## src/rtl/cordic_angle_sched.sv

```systemverilog
// Round-robin scheduler that time-shares one angle core between NUM_CH sample channels
// and folds the core's first-quadrant angle plus quadrant into a full-circle result.
//
// state | meaning
// IDLE  | waiting for any ch_req; grants the first requester at or after rr_ptr
// ISSUE | one-cycle core_start pulse, timeout counter cleared
// WAIT  | waiting for core_valid or timeout
// DONE  | result held on res_* until res_ready
module cordic_angle_sched #(
  parameter int NUM_CH      = 4,
  parameter int CH_W        = 2,
  parameter int TIMEOUT_CYC = 256
) (
  input  logic                   clk,
  input  logic                   rst_n,
  input  logic [NUM_CH-1:0]      ch_req,
  input  logic [16*NUM_CH-1:0]   ch_cx,
  input  logic [16*NUM_CH-1:0]   ch_cy,
  output logic [NUM_CH-1:0]      ch_ack,
  output logic [15:0]            core_cx,
  output logic [15:0]            core_cy,
  output logic                   core_start,
  input  logic [16:0]            core_theta,
  input  logic [1:0]             core_quad,
  input  logic                   core_valid,
  output logic                   res_valid,
  input  logic                   res_ready,
  output logic [CH_W-1:0]        res_ch,
  output logic [17:0]            res_angle,
  output logic [1:0]             res_quad,
  output logic                   res_timeout
);

  localparam int CNT_W = $clog2(TIMEOUT_CYC);
  localparam logic [CNT_W-1:0] CNT_LAST = CNT_W'(TIMEOUT_CYC - 1);
  localparam logic [CH_W:0] NUM_CH_W = (CH_W + 1)'(NUM_CH);
  localparam logic signed [18:0] QUAD_STEP = 19'sd51472;
  localparam logic signed [18:0] FULL_TURN = 19'sd205887;

  typedef enum logic [1:0] {IDLE, ISSUE, WAIT, DONE} state_t;

  state_t state, state_nxt;

  logic [CH_W-1:0]     rr_ptr;
  logic [CH_W-1:0]     cur_ch;
  logic [CH_W-1:0]     gnt_ch;
  logic [CH_W-1:0]     gnt_off;
  logic [CH_W-1:0]     ch_inc;
  logic                gnt_found;
  logic [2*NUM_CH-1:0] req_dbl;
  logic [NUM_CH-1:0]   req_rot;
  logic [CH_W:0]       gnt_sum;
  logic [CH_W:0]       inc_sum;
  logic [CNT_W-1:0]    cnt;
  logic [15:0]         cx_arr [NUM_CH];
  logic [15:0]         cy_arr [NUM_CH];
  logic signed [18:0]  theta_s;
  logic signed [18:0]  theta_c;
  logic signed [18:0]  full;
  logic signed [18:0]  wrapped;

  for (genvar i = 0; i < NUM_CH; i++) begin : g_unpack
    assign cx_arr[i] = ch_cx[16*i +: 16];
    assign cy_arr[i] = ch_cy[16*i +: 16];
  end

  // Rotate requests so bit 0 is rr_ptr, pick the lowest set bit, then rotate back.
  always_comb begin
    req_dbl   = {ch_req, ch_req};
    req_rot   = NUM_CH'(req_dbl >> rr_ptr);
    gnt_found = 1'b0;
    gnt_off   = '0;
    for (int i = NUM_CH - 1; i >= 0; i--) begin
      if (req_rot[i]) begin
        gnt_found = 1'b1;
        gnt_off   = CH_W'(i);
      end
    end
    gnt_sum = {1'b0, rr_ptr} + {1'b0, gnt_off};
    gnt_ch  = (gnt_sum >= NUM_CH_W) ? CH_W'(gnt_sum - NUM_CH_W) : CH_W'(gnt_sum);
    inc_sum = {1'b0, cur_ch} + (CH_W + 1)'(1);
    ch_inc  = (inc_sum >= NUM_CH_W) ? CH_W'(inc_sum - NUM_CH_W) : CH_W'(inc_sum);
  end

  always_comb begin
    theta_s = {{2{core_theta[16]}}, core_theta};
    theta_c = (theta_s < 0) ? 19'sd0 : theta_s;
    full    = $signed({17'd0, core_quad}) * QUAD_STEP + theta_c;
    wrapped = (full >= FULL_TURN) ? full - FULL_TURN : full;
  end

  always_ff @(posedge clk or negedge rst_n) begin
    if (!rst_n) state <= IDLE;
    else        state <= state_nxt;
  end

  always_comb begin
    state_nxt  = state;
    core_start = 1'b0;
    res_valid  = 1'b0;
    case (state)
      IDLE:  if (gnt_found) state_nxt = ISSUE;
      ISSUE: begin
        core_start = 1'b1;
        state_nxt  = WAIT;
      end
      WAIT:  if (core_valid || cnt == CNT_LAST) state_nxt = DONE;
      DONE: begin
        res_valid = 1'b1;
        if (res_ready) state_nxt = IDLE;
      end
      default: state_nxt = IDLE;
    endcase
  end

  always_ff @(posedge clk or negedge rst_n) begin
    if (!rst_n) begin
      ch_ack      <= '0;
      core_cx     <= '0;
      core_cy     <= '0;
      cur_ch      <= '0;
      rr_ptr      <= '0;
      cnt         <= '0;
      res_angle   <= '0;
      res_quad    <= '0;
      res_timeout <= 1'b0;
    end else begin
      ch_ack <= '0;
      case (state)
        IDLE: begin
          if (gnt_found) begin
            ch_ack  <= NUM_CH'(1) << gnt_ch;
            core_cx <= cx_arr[gnt_ch];
            core_cy <= cy_arr[gnt_ch];
            cur_ch  <= gnt_ch;
          end
        end
        ISSUE: cnt <= '0;
        WAIT: begin
          // A valid in the terminal-count cycle still counts as a real result.
          if (core_valid) begin
            res_angle   <= wrapped[17:0];
            res_quad    <= core_quad;
            res_timeout <= 1'b0;
          end else if (cnt == CNT_LAST) begin
            res_angle   <= '0;
            res_quad    <= '0;
            res_timeout <= 1'b1;
          end else begin
            cnt <= cnt + CNT_W'(1);
          end
        end
        DONE: if (res_ready) rr_ptr <= ch_inc;
        default: ;
      endcase
    end
  end

  assign res_ch = cur_ch;

endmodule

```

## config.mk

```make
export PLATFORM = asap7
export DESIGN_NAME = cordic_angle_sched
export DESIGN_NICKNAME = d
export VERILOG_FILES = /design/src/rtl/cordic_angle_sched.sv
export SDC_FILE = /design/constraint.sdc
export NUM_CORES = 1
export LEC_CHECK = 0
export BUFFER_PORTS_ARGS = -buffer_cell BUFx2_ASAP7_75t_R
export CORE_MARGIN = 1.2
export CORE_UTILIZATION = 53
export CORNER = TC
export DETAILED_ROUTE_END_ITERATION = 8
export MAX_ROUTING_LAYER = M5
export PLACE_DENSITY = 0.93
export SYNTH_ARGS = -nofsm -noshare
export SYNTH_HDL_FRONTEND = slang
export SYNTH_SLANG_ARGS = --single-unit
```

## constraint.sdc

```tcl
# times in ps, capacitances in fF
create_clock -name clk -period 800 [get_ports clk]
set_input_delay 80 -clock clk [delete_from_list [all_inputs] [get_ports clk]]
set_output_delay 80 -clock clk [all_outputs]
set_load 0.5 [all_outputs]
```

==> parameters.txt, run 1 <==
Parameter                              Value

Outcome
  Run status    finished clean

Yosys
  Main combinational cell family by area after synthesis    compound AO/OA/AOI/OAI gates
  Arithmetic-cell share of the synthesized area counting full adders, half adders and majority gates    less than 1%
  Mean instance size in the synthesized netlist    roughly 0.12 um^2
  Parity-gate share of the synthesized area counting xor and xnor cells    3.42%
  Combined area of all synthesized cells    84.4 um^2
  Flip-flop and latch count after synthesis    between 70 and 80
  Biggest area consumer among synthesized cells    DFFASRHQNx1
  Most frequent cells after synthesis    141 x INVx1, 87 x NAND2x1, 72 x OA211x2
  Gate count of the mapped netlist    roughly 700
  Count of warnings emitted by yosys    1
  Share of flip-flops with an asynchronous set or reset after synthesis    100%
  Area fraction of the dominant cell type after synthesis    a little under a third
  Dominant cell by count in the synthesized netlist    INVx1
  Basic-gate share of the synthesized area counting and, or, nand and nor cells    between 20% and 30%
  Compound-cell area share of the yosys netlist    around 31%
  Synth top area cells    DFFASRHQNx1 32%, OA211x2 10%, NAND2x1 9.0%
  Fraction of the yosys area taken by sequential cells    31.9%
  Count of unique library cells instantiated by Yosys    between 40 and 50
  Commonest register cell after synthesis    DFFASRHQNx1

Setup path
  Critical Path Sink Type    flop
  Worst path max stage delay    around 100 ps
  Critical Path, Cell by Cell    BUFx2 > INVx1 > OR3x1 > FAx1 > OA211x2 > OR4x1 > OA211x2 > OA21x2 > OA211x2 > NAND3x1 > AO221x1
  Arr. time, crit path    632 ps
  CP Launch Type    primary input
  Sum of buffers and inverters on the critical path    2
  FF-to-FF Start    rr_ptr[0]$_DFFE_PN0P_
  Type of the worst setup path    primary input to flop
  End point of the critical path    res_angle[2]$_DFFE_PN0P_
  Crit path depth    11
  Required time of the critical path    between 800 and 900 ps
  Cell type group with the largest total delay on the critical path    compound AO/OA/AOI/OAI gates
  Launch point of the critical path    core_quad[0]
  Count of cells along the worst register-to-register path    8
  CP Max Fanout    26
  Crit Reg-Reg Endpoint    core_cy[3]$_DFFE_PN0P_
  Most frequent CP cell    OA211x2
  Cell with the biggest individual delay on the critical path    FAx1
  Register-to-Register Setup Slack    340 ps

Routing
  Final routed wirelength across all metal layers    roughly 2.0 mm
  Post-detailed-route count of antenna-violating nets    0
  DRC violation total after the first TritonRoute iteration    215
  Routed length on M4    approximately 280 um
  Number of iterations in the first detailed-routing pass    4
  Avg WL per Cell    between 1.5 and 2 um
  DRC    0
  Via count of the routed design    7179
  Total routed wire length on the M2 layer    705 um
  Via density per instance    about 7
  M3 layer wire length in the routed design    892 um

Die
  Starting density of the core    between 50% and 60%
  Number of cell rows    46
  Die Y-Extent    between 15 and 20 um
  Horizontal die dimension    between 15 and 20 um
  Standard cell core area    approximately 160 um^2
  Die area    around 230 um^2
  IO Count    between 200 and 250

STA
  Slew Limit Headroom    4.86%
  Worst Max-Slew Pin Slew    approximately 300 ps
  Total of endpoints with negative setup slack in the final report    0
  Number of hold-slack violations in the final timing report    0
  Min Clock Period, post-route    just under 600 ps
  Worst Skew    around 4.2 ps
  Highest clock rate    1.70 GHz
  Worst hold slack    about 47 ps
  Number of max-slew violations in the final report    0
  TNS Setup    0 ps
  Smallest setup slack after layout    213 ps
  Share of the cycle needed by the critical path after routing    between 70% and 80%
  Setup repair after global routing missed its margin    no

Place
  Post-Place Setup Slack    between 100 and 150 ps
  Quantity of I/O buffers inserted on ports    about 220
  Post-detailed-placement half-perimeter wirelength    1.51 mm
  Number of placed instances, taps included    1026
  Final GP Congestion    between 0.6 and 0.7

CTS
  Number of buffers created by CTS    9
  Clk slew on worst S/H paths    between 20 and 25 ps
  Root Driver    BUFx4
  Source-to-sink clock delay at the later pin of the worst-skew pair    approximately 64 ps
  Cts hold-fix bufs    0
  Largest buffer count on any clock path    2
  H-tree level count    3
  Post-CTS Setup Repair Bufs    0
  Clk sink count    71
  Clock tree from TritonCTS    built
  Post_cts resized    0

Pwr
  Overall Power    about 0.62 mW
  Worst-case vdd ir drop    between 0.0015 and 0.002 V
  Leak    70.9 nW
  Power density relative to cell area    roughly 6000 nW/um^2

Worst hold path
  Worst min path class    primary input to asynchronous set/reset pin

Final layout
  Fill cell total of the finished layout    800
  Non-filler instance count after layout    between 1000 and 1500
  Post-synthesis to final-layout area growth    22.3%
  Fraction of layout cells with a size suffix above 1    ~43%
  ANT cells    0
  Final #Nets    1101

Job
  Max_cap viols    0

Global route
  Largest net degree at the start of global routing    86
  Via count of the first global-routing pass    6417
  Global-route wire length before repair    3.12 mm
  Tot GR Track Use    13.6%
  Aggregate global routing overflow    0
## area by class of cell
class | instances | area, um^2 | share of cell area (%)
clock buffers | 12 | 1.37 | 1.33
clock inverters | 4 | 0.335 | 0.325
inverters | 143 | 6.31 | 6.12
multi-input cells | 430 | 46.4 | 45.0
flip-flops and latches | 71 | 26.9 | 26.1
well taps | 92 | 2.68 | 2.60
tie cells | 71 | 3.11 | 3.01
repair buffers | 219 | 16.1 | 15.6
## sequential cells by signal (all words and copies together) (netlist names)
| register | cells |
|---|---|
| res_quad | 2 |
| res_ch | 2 |
| core_cy | 16 |
| res_angle | 18 |
| cnt | 8 |
| ch_ack | 4 |
| core_cx | 16 |
| res_timeout | 1 |
| state | 2 |
| rr_ptr | 2 |
## cell usage in the layout, fill, tap and decap left out, drive strengths merged, types with 19 or more instances in the layout
cell / n
OA21: 50
OAI21: 38
NAND2: 87
AO21: 23
DFFASRHQN: 71
AND3: 19
TIEHI: 71
OA211: 72
INV: 147
BUF: 231
## stage by stage
stage / cell area [um^2] / util (%)
2_1_floorplan: 87.4 / -
3_3_place_gp: 102 / 65.2
3_5_place_dp: 102 / 65.2
4_1_cts: 103 / 66.3
5_1_grt: 103 / 66.3
6_report: 103 / 66.3
## layer usage
| metal | vias up | global-route usage (%) | share of wire, % |
|---|---|---|---|
| M1 | 2769 | - | - |
| M2 | 3749 | 24.8 | 36 |
| M3 | 562 | 19.4 | 45 |
| M4 | 99 | 3.36 | 14 |
| M5 | 0 | 3.69 | 5.0 |
| M6 | 0 | - | 0 |
| M7 | - | - | 0 |
## how the worst min path moves through the flow
stage / start / endpoint / cells after the start
after floorplan: cnt[7]$_DFFE_PN0P_ / cnt[7]$_DFFE_PN0P_ / 1
after global placement: cnt[7]$_DFFE_PN0P_ / cnt[7]$_DFFE_PN0P_ / 1
after detailed placement: cnt[7]$_DFFE_PN0P_ / cnt[7]$_DFFE_PN0P_ / 1
after CTS: core_valid / res_angle[15]$_DFFE_PN0P_ / 2
after global routing: core_valid / res_angle[15]$_DFFE_PN0P_ / 2
final: rst_n / core_cy[14]$_DFFE_PN0P_ / 2
## kinds of logic (layout without fill, tap and decap cells)
kind of cell             Yosys count  in the layout
flip-flops                        71             71
XOR/XNOR                          18             18
adder cells (fa/ha/maj)            3              3
AO/OA/AOI/OAI                    227            227
buffers and inverters            196            378
other                              1             71
AND/OR/NAND/NOR                  182            182
## where the power goes
| group | total [mW] | leakage (nW) | internal (mW) | switching (mW) |
|---|---|---|---|---|
| Sequential | 0.190 | 12.4 | 0.166 | 0.0239 |
| Combinational | 0.359 | 56.4 | 0.180 | 0.179 |
| Clock | 0.0717 | 2.07 | 0.0331 | 0.0386 |
No activity file was read; power rests on OpenSTA's default activity.
==> run 2: changes to the inputs <==
==> constraint.sdc (replaced) <==
# times in ps, capacitances in fF
create_clock -name clk -period 550 [get_ports clk]
set_input_delay 55 -clock clk [delete_from_list [all_inputs] [get_ports clk]]
set_output_delay 55 -clock clk [all_outputs]
set_load 0.5 [all_outputs]
==> run 2 against run 1 <==
Die area is the same. Via count barely moved. Power is 45% higher. Wire length grew 1.5%. Sequential share of layout area fell by 0.23 points. Critical path depth unchanged. Largest power group unchanged.
==> parameters.txt, run 2 (synthesized netlist as in run 1, its figures left out) <==
Parameter                              Value

Setup path
  Crit Reg-Reg Endpoint    core_cy[3]$_DFFE_PN0P_
  CP Launch Type    primary input
  Type of the worst setup path    primary input to flop
  Arr. time, crit path    around 520 ps
  Required time of the critical path    slightly above 600 ps
  Sum of buffers and inverters on the critical path    2
  Register-to-Register Setup Slack    around 110 ps
  Most frequent CP cell    OA211x2
  CP Max Fanout    26
  Critical Path Sink Type    flop
  FF-to-FF Start    rr_ptr[0]$_DFFE_PN0P_
  Cell with the biggest individual delay on the critical path    FAx1
  Count of cells along the worst register-to-register path    8
  Worst path max stage delay    83 ps
  Critical Path, Cell by Cell    BUFx2 > OR3x1 > FAx1 > OA211x2 > OR4x1 > OA211x2 > OA21x2 > OA211x2 > BUFx6f > AO22x1 > AO32x1
  Cell type group with the largest total delay on the critical path    compound AO/OA/AOI/OAI gates

Pwr
  Power density relative to cell area    around 8700 nW/um^2
  Cell-internal power    between 0.5 and 0.6 mW
  Clock group share of total power    a little under an eighth
  Switching power as a share of total power    38.6%
  Worst-case vdd ir drop    0.00272 V
  Net switching power figure    about 0.35 mW
  Overall Power    0.902 mW
  Fraction of power consumed by combinational cells    between 50 and 60%
  Leak    slightly above 70 nW
  Proportion of power drawn by flip-flops and latches    30.6%

Routing
  M3 layer wire length in the routed design    around 920 um
  Total routed wire length on the M2 layer    about 720 um
  Final routed wirelength across all metal layers    approximately 2 mm
  Via count of the routed design    approximately 7200
  Number of iterations in the first detailed-routing pass    5
  Post-detailed-route count of antenna-violating nets    0
  Avg WL per Cell    ~1.9 um
  DRC    0
  Via density per instance    between 6 and 7
  Routed length on M4    roughly 270 um
  DRC violation total after the first TritonRoute iteration    201

Place
  Quantity of I/O buffers inserted on ports    around 220
  Post-detailed-placement half-perimeter wirelength    1.59 mm
  Final GP Congestion    ~0.62
  Number of placed instances, taps included    between 1000 and 1500
  Post-Place Setup Slack    ~17 ps

Final layout
  Non-filler instance count after layout    between 1000 and 1500
  Biggest registers after layout    res_angle (18), core_cx (16), core_cy (16)
  Number of flip-flops under the largest register name    18
  Final #Nets    1110
  ANT cells    0
  Post-synthesis to final-layout area growth    23.4%
  Most common library cell in the layout ignoring fill and taps    BUFx2
  Fill cell total of the finished layout    807
  Flip-flop and latch area    between 20 and 30 um^2
  Multi-input gate area in the final layout    between 40 and 50 um^2
  Fraction of layout cells with a size suffix above 1    between 40% and 50%
  Register with the most flip-flops    res_angle
  Most frequent cells in the layout    218 x BUFx2, 141 x INVx1, 87 x NAND2x1

CTS
  Source-to-sink clock delay at the later pin of the worst-skew pair    approximately 63 ps
  Clk sink count    slightly above 70
  Largest buffer count on any clock path    2
  H-tree level count    3
  Post_cts resized    0
  Root Driver    BUFx4
  Number of buffers created by CTS    9
  Cts hold-fix bufs    0
  Post-CTS Setup Repair Bufs    0
  Clock tree from TritonCTS    built
  Clk slew on worst S/H paths    between 20 and 25 ps

Worst hold path
  Worst min path class    primary input to asynchronous set/reset pin

Global route
  Global-route wire length before repair    about 3.2 mm
  Aggregate global routing overflow    0
  Largest net degree at the start of global routing    73
  Tot GR Track Use    between 10% and 20%
  Via count of the first global-routing pass    ~6500

STA
  Worst Skew    about 4.7 ps
  Worst Max-Slew Pin Slew    201 ps
  Smallest setup slack after layout    ~84 ps
  Slew Limit Headroom    37.2%
  Share of the cycle needed by the critical path after routing    approximately 85%
  Setup repair after global routing missed its margin    no
  Total of endpoints with negative setup slack in the final report    0
  Number of hold-slack violations in the final timing report    0
  Number of max-slew violations in the final report    0
  TNS Setup    0 ps
  Highest clock rate    2.15 GHz
  Min Clock Period, post-route    466 ps

Job
  Max_cap viols    0

Die
  Horizontal die dimension    around 15 um
  IO Count    ~220
  Die Y-Extent    approximately 15 um
  Standard cell core area    between 150 and 200 um^2
  Starting density of the core    54.2%
  Die area    approximately 230 um^2
  Number of cell rows    46

Outcome
  Run status    finished clean
## run 2: how the worst max path moves through the flow
stage,from,to,depth (start not counted)
2_1_floorplan,core_theta[16],res_angle[2]$_DFFE_PN0P_,16
3_3_place_gp,core_theta[16],res_angle[0]$_DFFE_PN0P_,11
3_5_place_dp,core_theta[16],res_angle[0]$_DFFE_PN0P_,11
4_1_cts,core_theta[16],res_angle[0]$_DFFE_PN0P_,11
5_1_grt,core_theta[16],res_angle[0]$_DFFE_PN0P_,11
6_report,core_theta[16],res_angle[3]$_DFFE_PN0P_,11
## run 2: layout make-up
| class | count | area share [%] |
|---|---|---|
| Sequential cell | 71 | 25.9 |
| Tap cell | 92 | 2.58 |
| Timing Repair Buffer | 228 | 16.3 |
| Clock inverter | 2 | 0.140 |
| Tie cell | 71 | 2.98 |
| Multi-Input combinational cell | 430 | 44.6 |
| Clock buffer | 14 | 1.48 |
| Inverter | 143 | 6.08 |
## run 2: per-stage QoR
step	util [%]	hold WS, ps	instance area, um^2
3_5_place_dp	65.8	56.2	102
2_1_floorplan	-	33.8	87.9
4_1_cts	66.9	16.0	104
6_report	66.9	10.8	104
3_3_place_gp	65.8	56.0	102
5_1_grt	66.9	11.4	104
## run 2: power groups by stage
stage / combinational [mW] / clock [mW] / sequential (mW)
finish: 0.523 / 0.103 / 0.276
global route: 0.550 / 0.109 / 0.280
CTS: 0.523 / 0.103 / 0.277
detailed placement: 0.520 / 0 / 0.281
global placement: 0.515 / 0 / 0.279
floorplan: 0.420 / 0 / 0.268
## run 2: metal layers
metal	track usage (%)	share of wire (%)
M5	3.61	4.8
M2	25.8	36
M7	-	0
M6	-	0
M3	20.1	46
M4	2.69	14
==> run 3: changes to the inputs <==
--- a/config.mk
+++ b/config.mk
@@ -7,11 +7,11 @@
 export LEC_CHECK = 0
 export BUFFER_PORTS_ARGS = -buffer_cell BUFx2_ASAP7_75t_R
 export CORE_MARGIN = 1.2
-export CORE_UTILIZATION = 53
+export CORE_UTILIZATION = 48
 export CORNER = TC
 export DETAILED_ROUTE_END_ITERATION = 8
 export MAX_ROUTING_LAYER = M5
-export PLACE_DENSITY = 0.93
+export PLACE_DENSITY = 0.89
 export SYNTH_ARGS = -nofsm -noshare
 export SYNTH_HDL_FRONTEND = slang
 export SYNTH_SLANG_ARGS = --single-unit
==> constraint.sdc (replaced) <==
# times in ps, capacitances in fF
create_clock -name clk -period 400 [get_ports clk]
set_input_delay 40 -clock clk [delete_from_list [all_inputs] [get_ports clk]]
set_output_delay 40 -clock clk [all_outputs]
set_load 0.5 [all_outputs]
==> run 3 against run 2 <==
Critical path type unchanged. The run now ends with design-rule violations, negative setup slack unresolved. Clock-buffer cell count fell by 4. Power increased by 41%. Sequential share of layout area is 1.3 points lower. Combinational power rose by 46%. Clock skew fell by 0.22 ps. Worst setup slack got worse by 87 ps.
==> parameters.txt, run 3 (synthesized netlist as in run 1, its figures left out) <==
Parameter                              Value

Final layout
  Number of flip-flops under the largest register name    18
  Fraction of layout cells with a size suffix above 1    between 40% and 50%
  Post-synthesis to final-layout area growth    29.8%
  Multi-input gate area in the final layout    between 40 and 50 um^2
  Design Area, Final    around 110 um^2
  Most common library cell in the layout ignoring fill and taps    BUFx2
  ANT cells    0
  Fill cell total of the finished layout    ~860
  Most frequent cells in the layout    213 x BUFx2, 139 x INVx1, 82 x NAND2x1
  Flip-flop and latch area    around 27 um^2
  Register with the most flip-flops    res_angle
  Final #Nets    between 1000 and 1500
  Non-filler instance count after layout    1098
  Biggest registers after layout    res_angle (18), core_cx (16), core_cy (16)

Die
  Die Y-Extent    ~16 um
  Starting density of the core    49.4%
  Die area    245 um^2
  Number of cell rows    between 40 and 50
  Standard cell core area    171 um^2
  Horizontal die dimension    15.7 um
  IO Count    around 220

CTS
  Clk sink count    between 70 and 80
  H-tree level count    3
  Clk slew on worst S/H paths    between 20 and 25 ps
  Root Driver    BUFx4
  Source-to-sink clock delay at the later pin of the worst-skew pair    64 ps
  Number of buffers created by CTS    9
  Clock tree from TritonCTS    built
  Largest buffer count on any clock path    2

STA
  Setup repair after global routing missed its margin    yes
  Number of hold-slack violations in the final timing report    0
  Share of the cycle needed by the critical path after routing    101%
  Number of max-slew violations in the final report    0
  Worst Skew    ~4.5 ps
  Worst Max-Slew Pin Slew    approximately 220 ps
  Total of endpoints with negative setup slack in the final report    7
  Min Clock Period, post-route    403 ps
  Slew Limit Headroom    a little under a third
  Highest clock rate    2.48 GHz
  TNS Setup    -11.4 ps
  Smallest setup slack after layout    -2.86 ps

Place
  Number of placed instances, taps included    1075
  Post-detailed-placement half-perimeter wirelength    1.64 mm
  Quantity of I/O buffers inserted on ports    215
  Area of placed instances    approximately 110 um^2
  Final GP Congestion    ~0.6

Global route
  Largest net degree at the start of global routing    73
  Aggregate global routing overflow    0
  Tot GR Track Use    a little over an eighth
  Global-route wire length before repair    ~3.3 mm
  Via count of the first global-routing pass    roughly 6800

Pwr
  Fraction of power consumed by combinational cells    59.9%
  Leak    ~80 nW
  Net switching power figure    just under 0.5 mW
  Switching power as a share of total power    39.0%
  Cell-internal power    ~0.78 mW
  Proportion of power drawn by flip-flops and latches    29.3%
  Power density relative to cell area    approximately 12000 nW/um^2
  Worst-case vdd ir drop    ~0.0047 V
  Clock group share of total power    ~11%

Worst hold path
  Worst min path class    primary input to flop

Routing
  DRC    2
  Total routed wire length on the M2 layer    between 700 and 800 um
  M3 layer wire length in the routed design    approximately 920 um
  DRC violation total after the first TritonRoute iteration    between 200 and 250
  Via count of the routed design    between 7000 and 8000
  Via density per instance    between 6 and 7
  Number of iterations in the first detailed-routing pass    6
  Avg WL per Cell    between 1.5 and 2 um
  Post-detailed-route count of antenna-violating nets    0
  Max layer used    M5
  Routed length on M4    around 320 um
  Final routed wirelength across all metal layers    about 2.1 mm

Setup path
  Cell type group with the largest total delay on the critical path    compound AO/OA/AOI/OAI gates
  CP Max Fanout    5
  Sum of buffers and inverters on the critical path    3
  Critical Path, Cell by Cell    BUFx12f > INVx4 > OR3x1 > FAx1 > AND4x1 > OR3x2 > AND2x2 > XNOR2x2 > OA211x2 > OA21x2 > OA211x2 > BUFx3 > XNOR2x2 > AO32x1
  Cell with the biggest individual delay on the critical path    AND4x1
  CP Launch Type    primary input
  Required time of the critical path    ~440 ps
  Type of the worst setup path    primary input to flop
  Critical Path Sink Type    flop
  Arr. time, crit path    ~450 ps
  Worst path max stage delay    approximately 45 ps

Outcome
  Run status    complete, but fails checks
  Violations in the final reports    design-rule violations, negative setup slack

Job
  Max_cap viols    0
==> run 3: cell count changes in the layout (fill, tap and decap cells not counted), sizes merged <==
cell,previous run,this run
BUF,242,281
INV,145,149
==> run 3: timing repair <==
action | 4_1_cts | 5_1_grt
setup buffers | 2 | 2
hold buffers | 1 | 0
pin swaps | 10 | 8
endpoints found under the hold margin | 8 | 0
gates cloned | 2 | 0
gates resized for setup | 15 | 7
endpoints found under the setup margin | 16 | 14
==> run 3: power groups by stage <==
stage | clock (mW) | combinational, mW | sequential [mW]
6_report | 0.138 | 0.764 | 0.374
5_1_grt | 0.147 | 0.801 | 0.379
4_1_cts | 0.141 | 0.760 | 0.374
3_5_place_dp | 0 | 0.754 | 0.381
3_3_place_gp | 0 | 0.748 | 0.378
2_1_floorplan | 0 | 0.579 | 0.368
==> run 3: per-layer routing <==
layer,up-vias,GRT usage (%)
M7,-,-
M6,0,-
M5,0,4.09
M4,99,3.14
M3,587,18.6
M2,3945,23.9
M1,2873,-
==> run 3: final cells by class <==
cell class | instances | area share, %
multi-input cells | 430 | 42.9
flip-flops and latches | 71 | 24.6
repair buffers | 271 | 19.8
inverters | 143 | 5.88
tie cells | 71 | 2.84
well taps | 96 | 2.56
clock buffers | 10 | 1.02
clock inverters | 6 | 0.479
==> run 3: worst paths after layout <==
kind	end	slack, ps	from	cells after the start
hold / removal	res_angle[13]$_DFFE_PN0P_	9	core_valid	2
hold reg to reg	cnt[7]$_DFFE_PN0P_	56	cnt[7]$_DFFE_PN0P_	1
setup / recovery	res_angle[0]$_DFFE_PN0P_	-3	core_quad[0]	14
min in group asynchronous	core_cx[14]$_DFFE_PN0P_	10	rst_n	2
setup reg to reg	core_cy[8]$_DFFE_PN0P_	25	rr_ptr[0]$_DFFE_PN0P_	8
max in group asynchronous	res_angle[8]$_DFFE_PN0P_	276	rst_n	3
==> run 3: metrics by stage <==
stage / utilization, % / setup slack [ps] / hold WS, ps / power (mW)
after floorplan: - / -115 / 18.8 / 0.947
after global placement: 62.4 / -84.6 / 55.8 / 1.13
after detailed placement: 62.4 / -91.5 / 57.1 / 1.13
after CTS: 63.9 / 0.287 / 5.64 / 1.27
after global routing: 64.1 / -8.91 / 4.58 / 1.33
final: 64.1 / -2.86 / 9.10 / 1.28
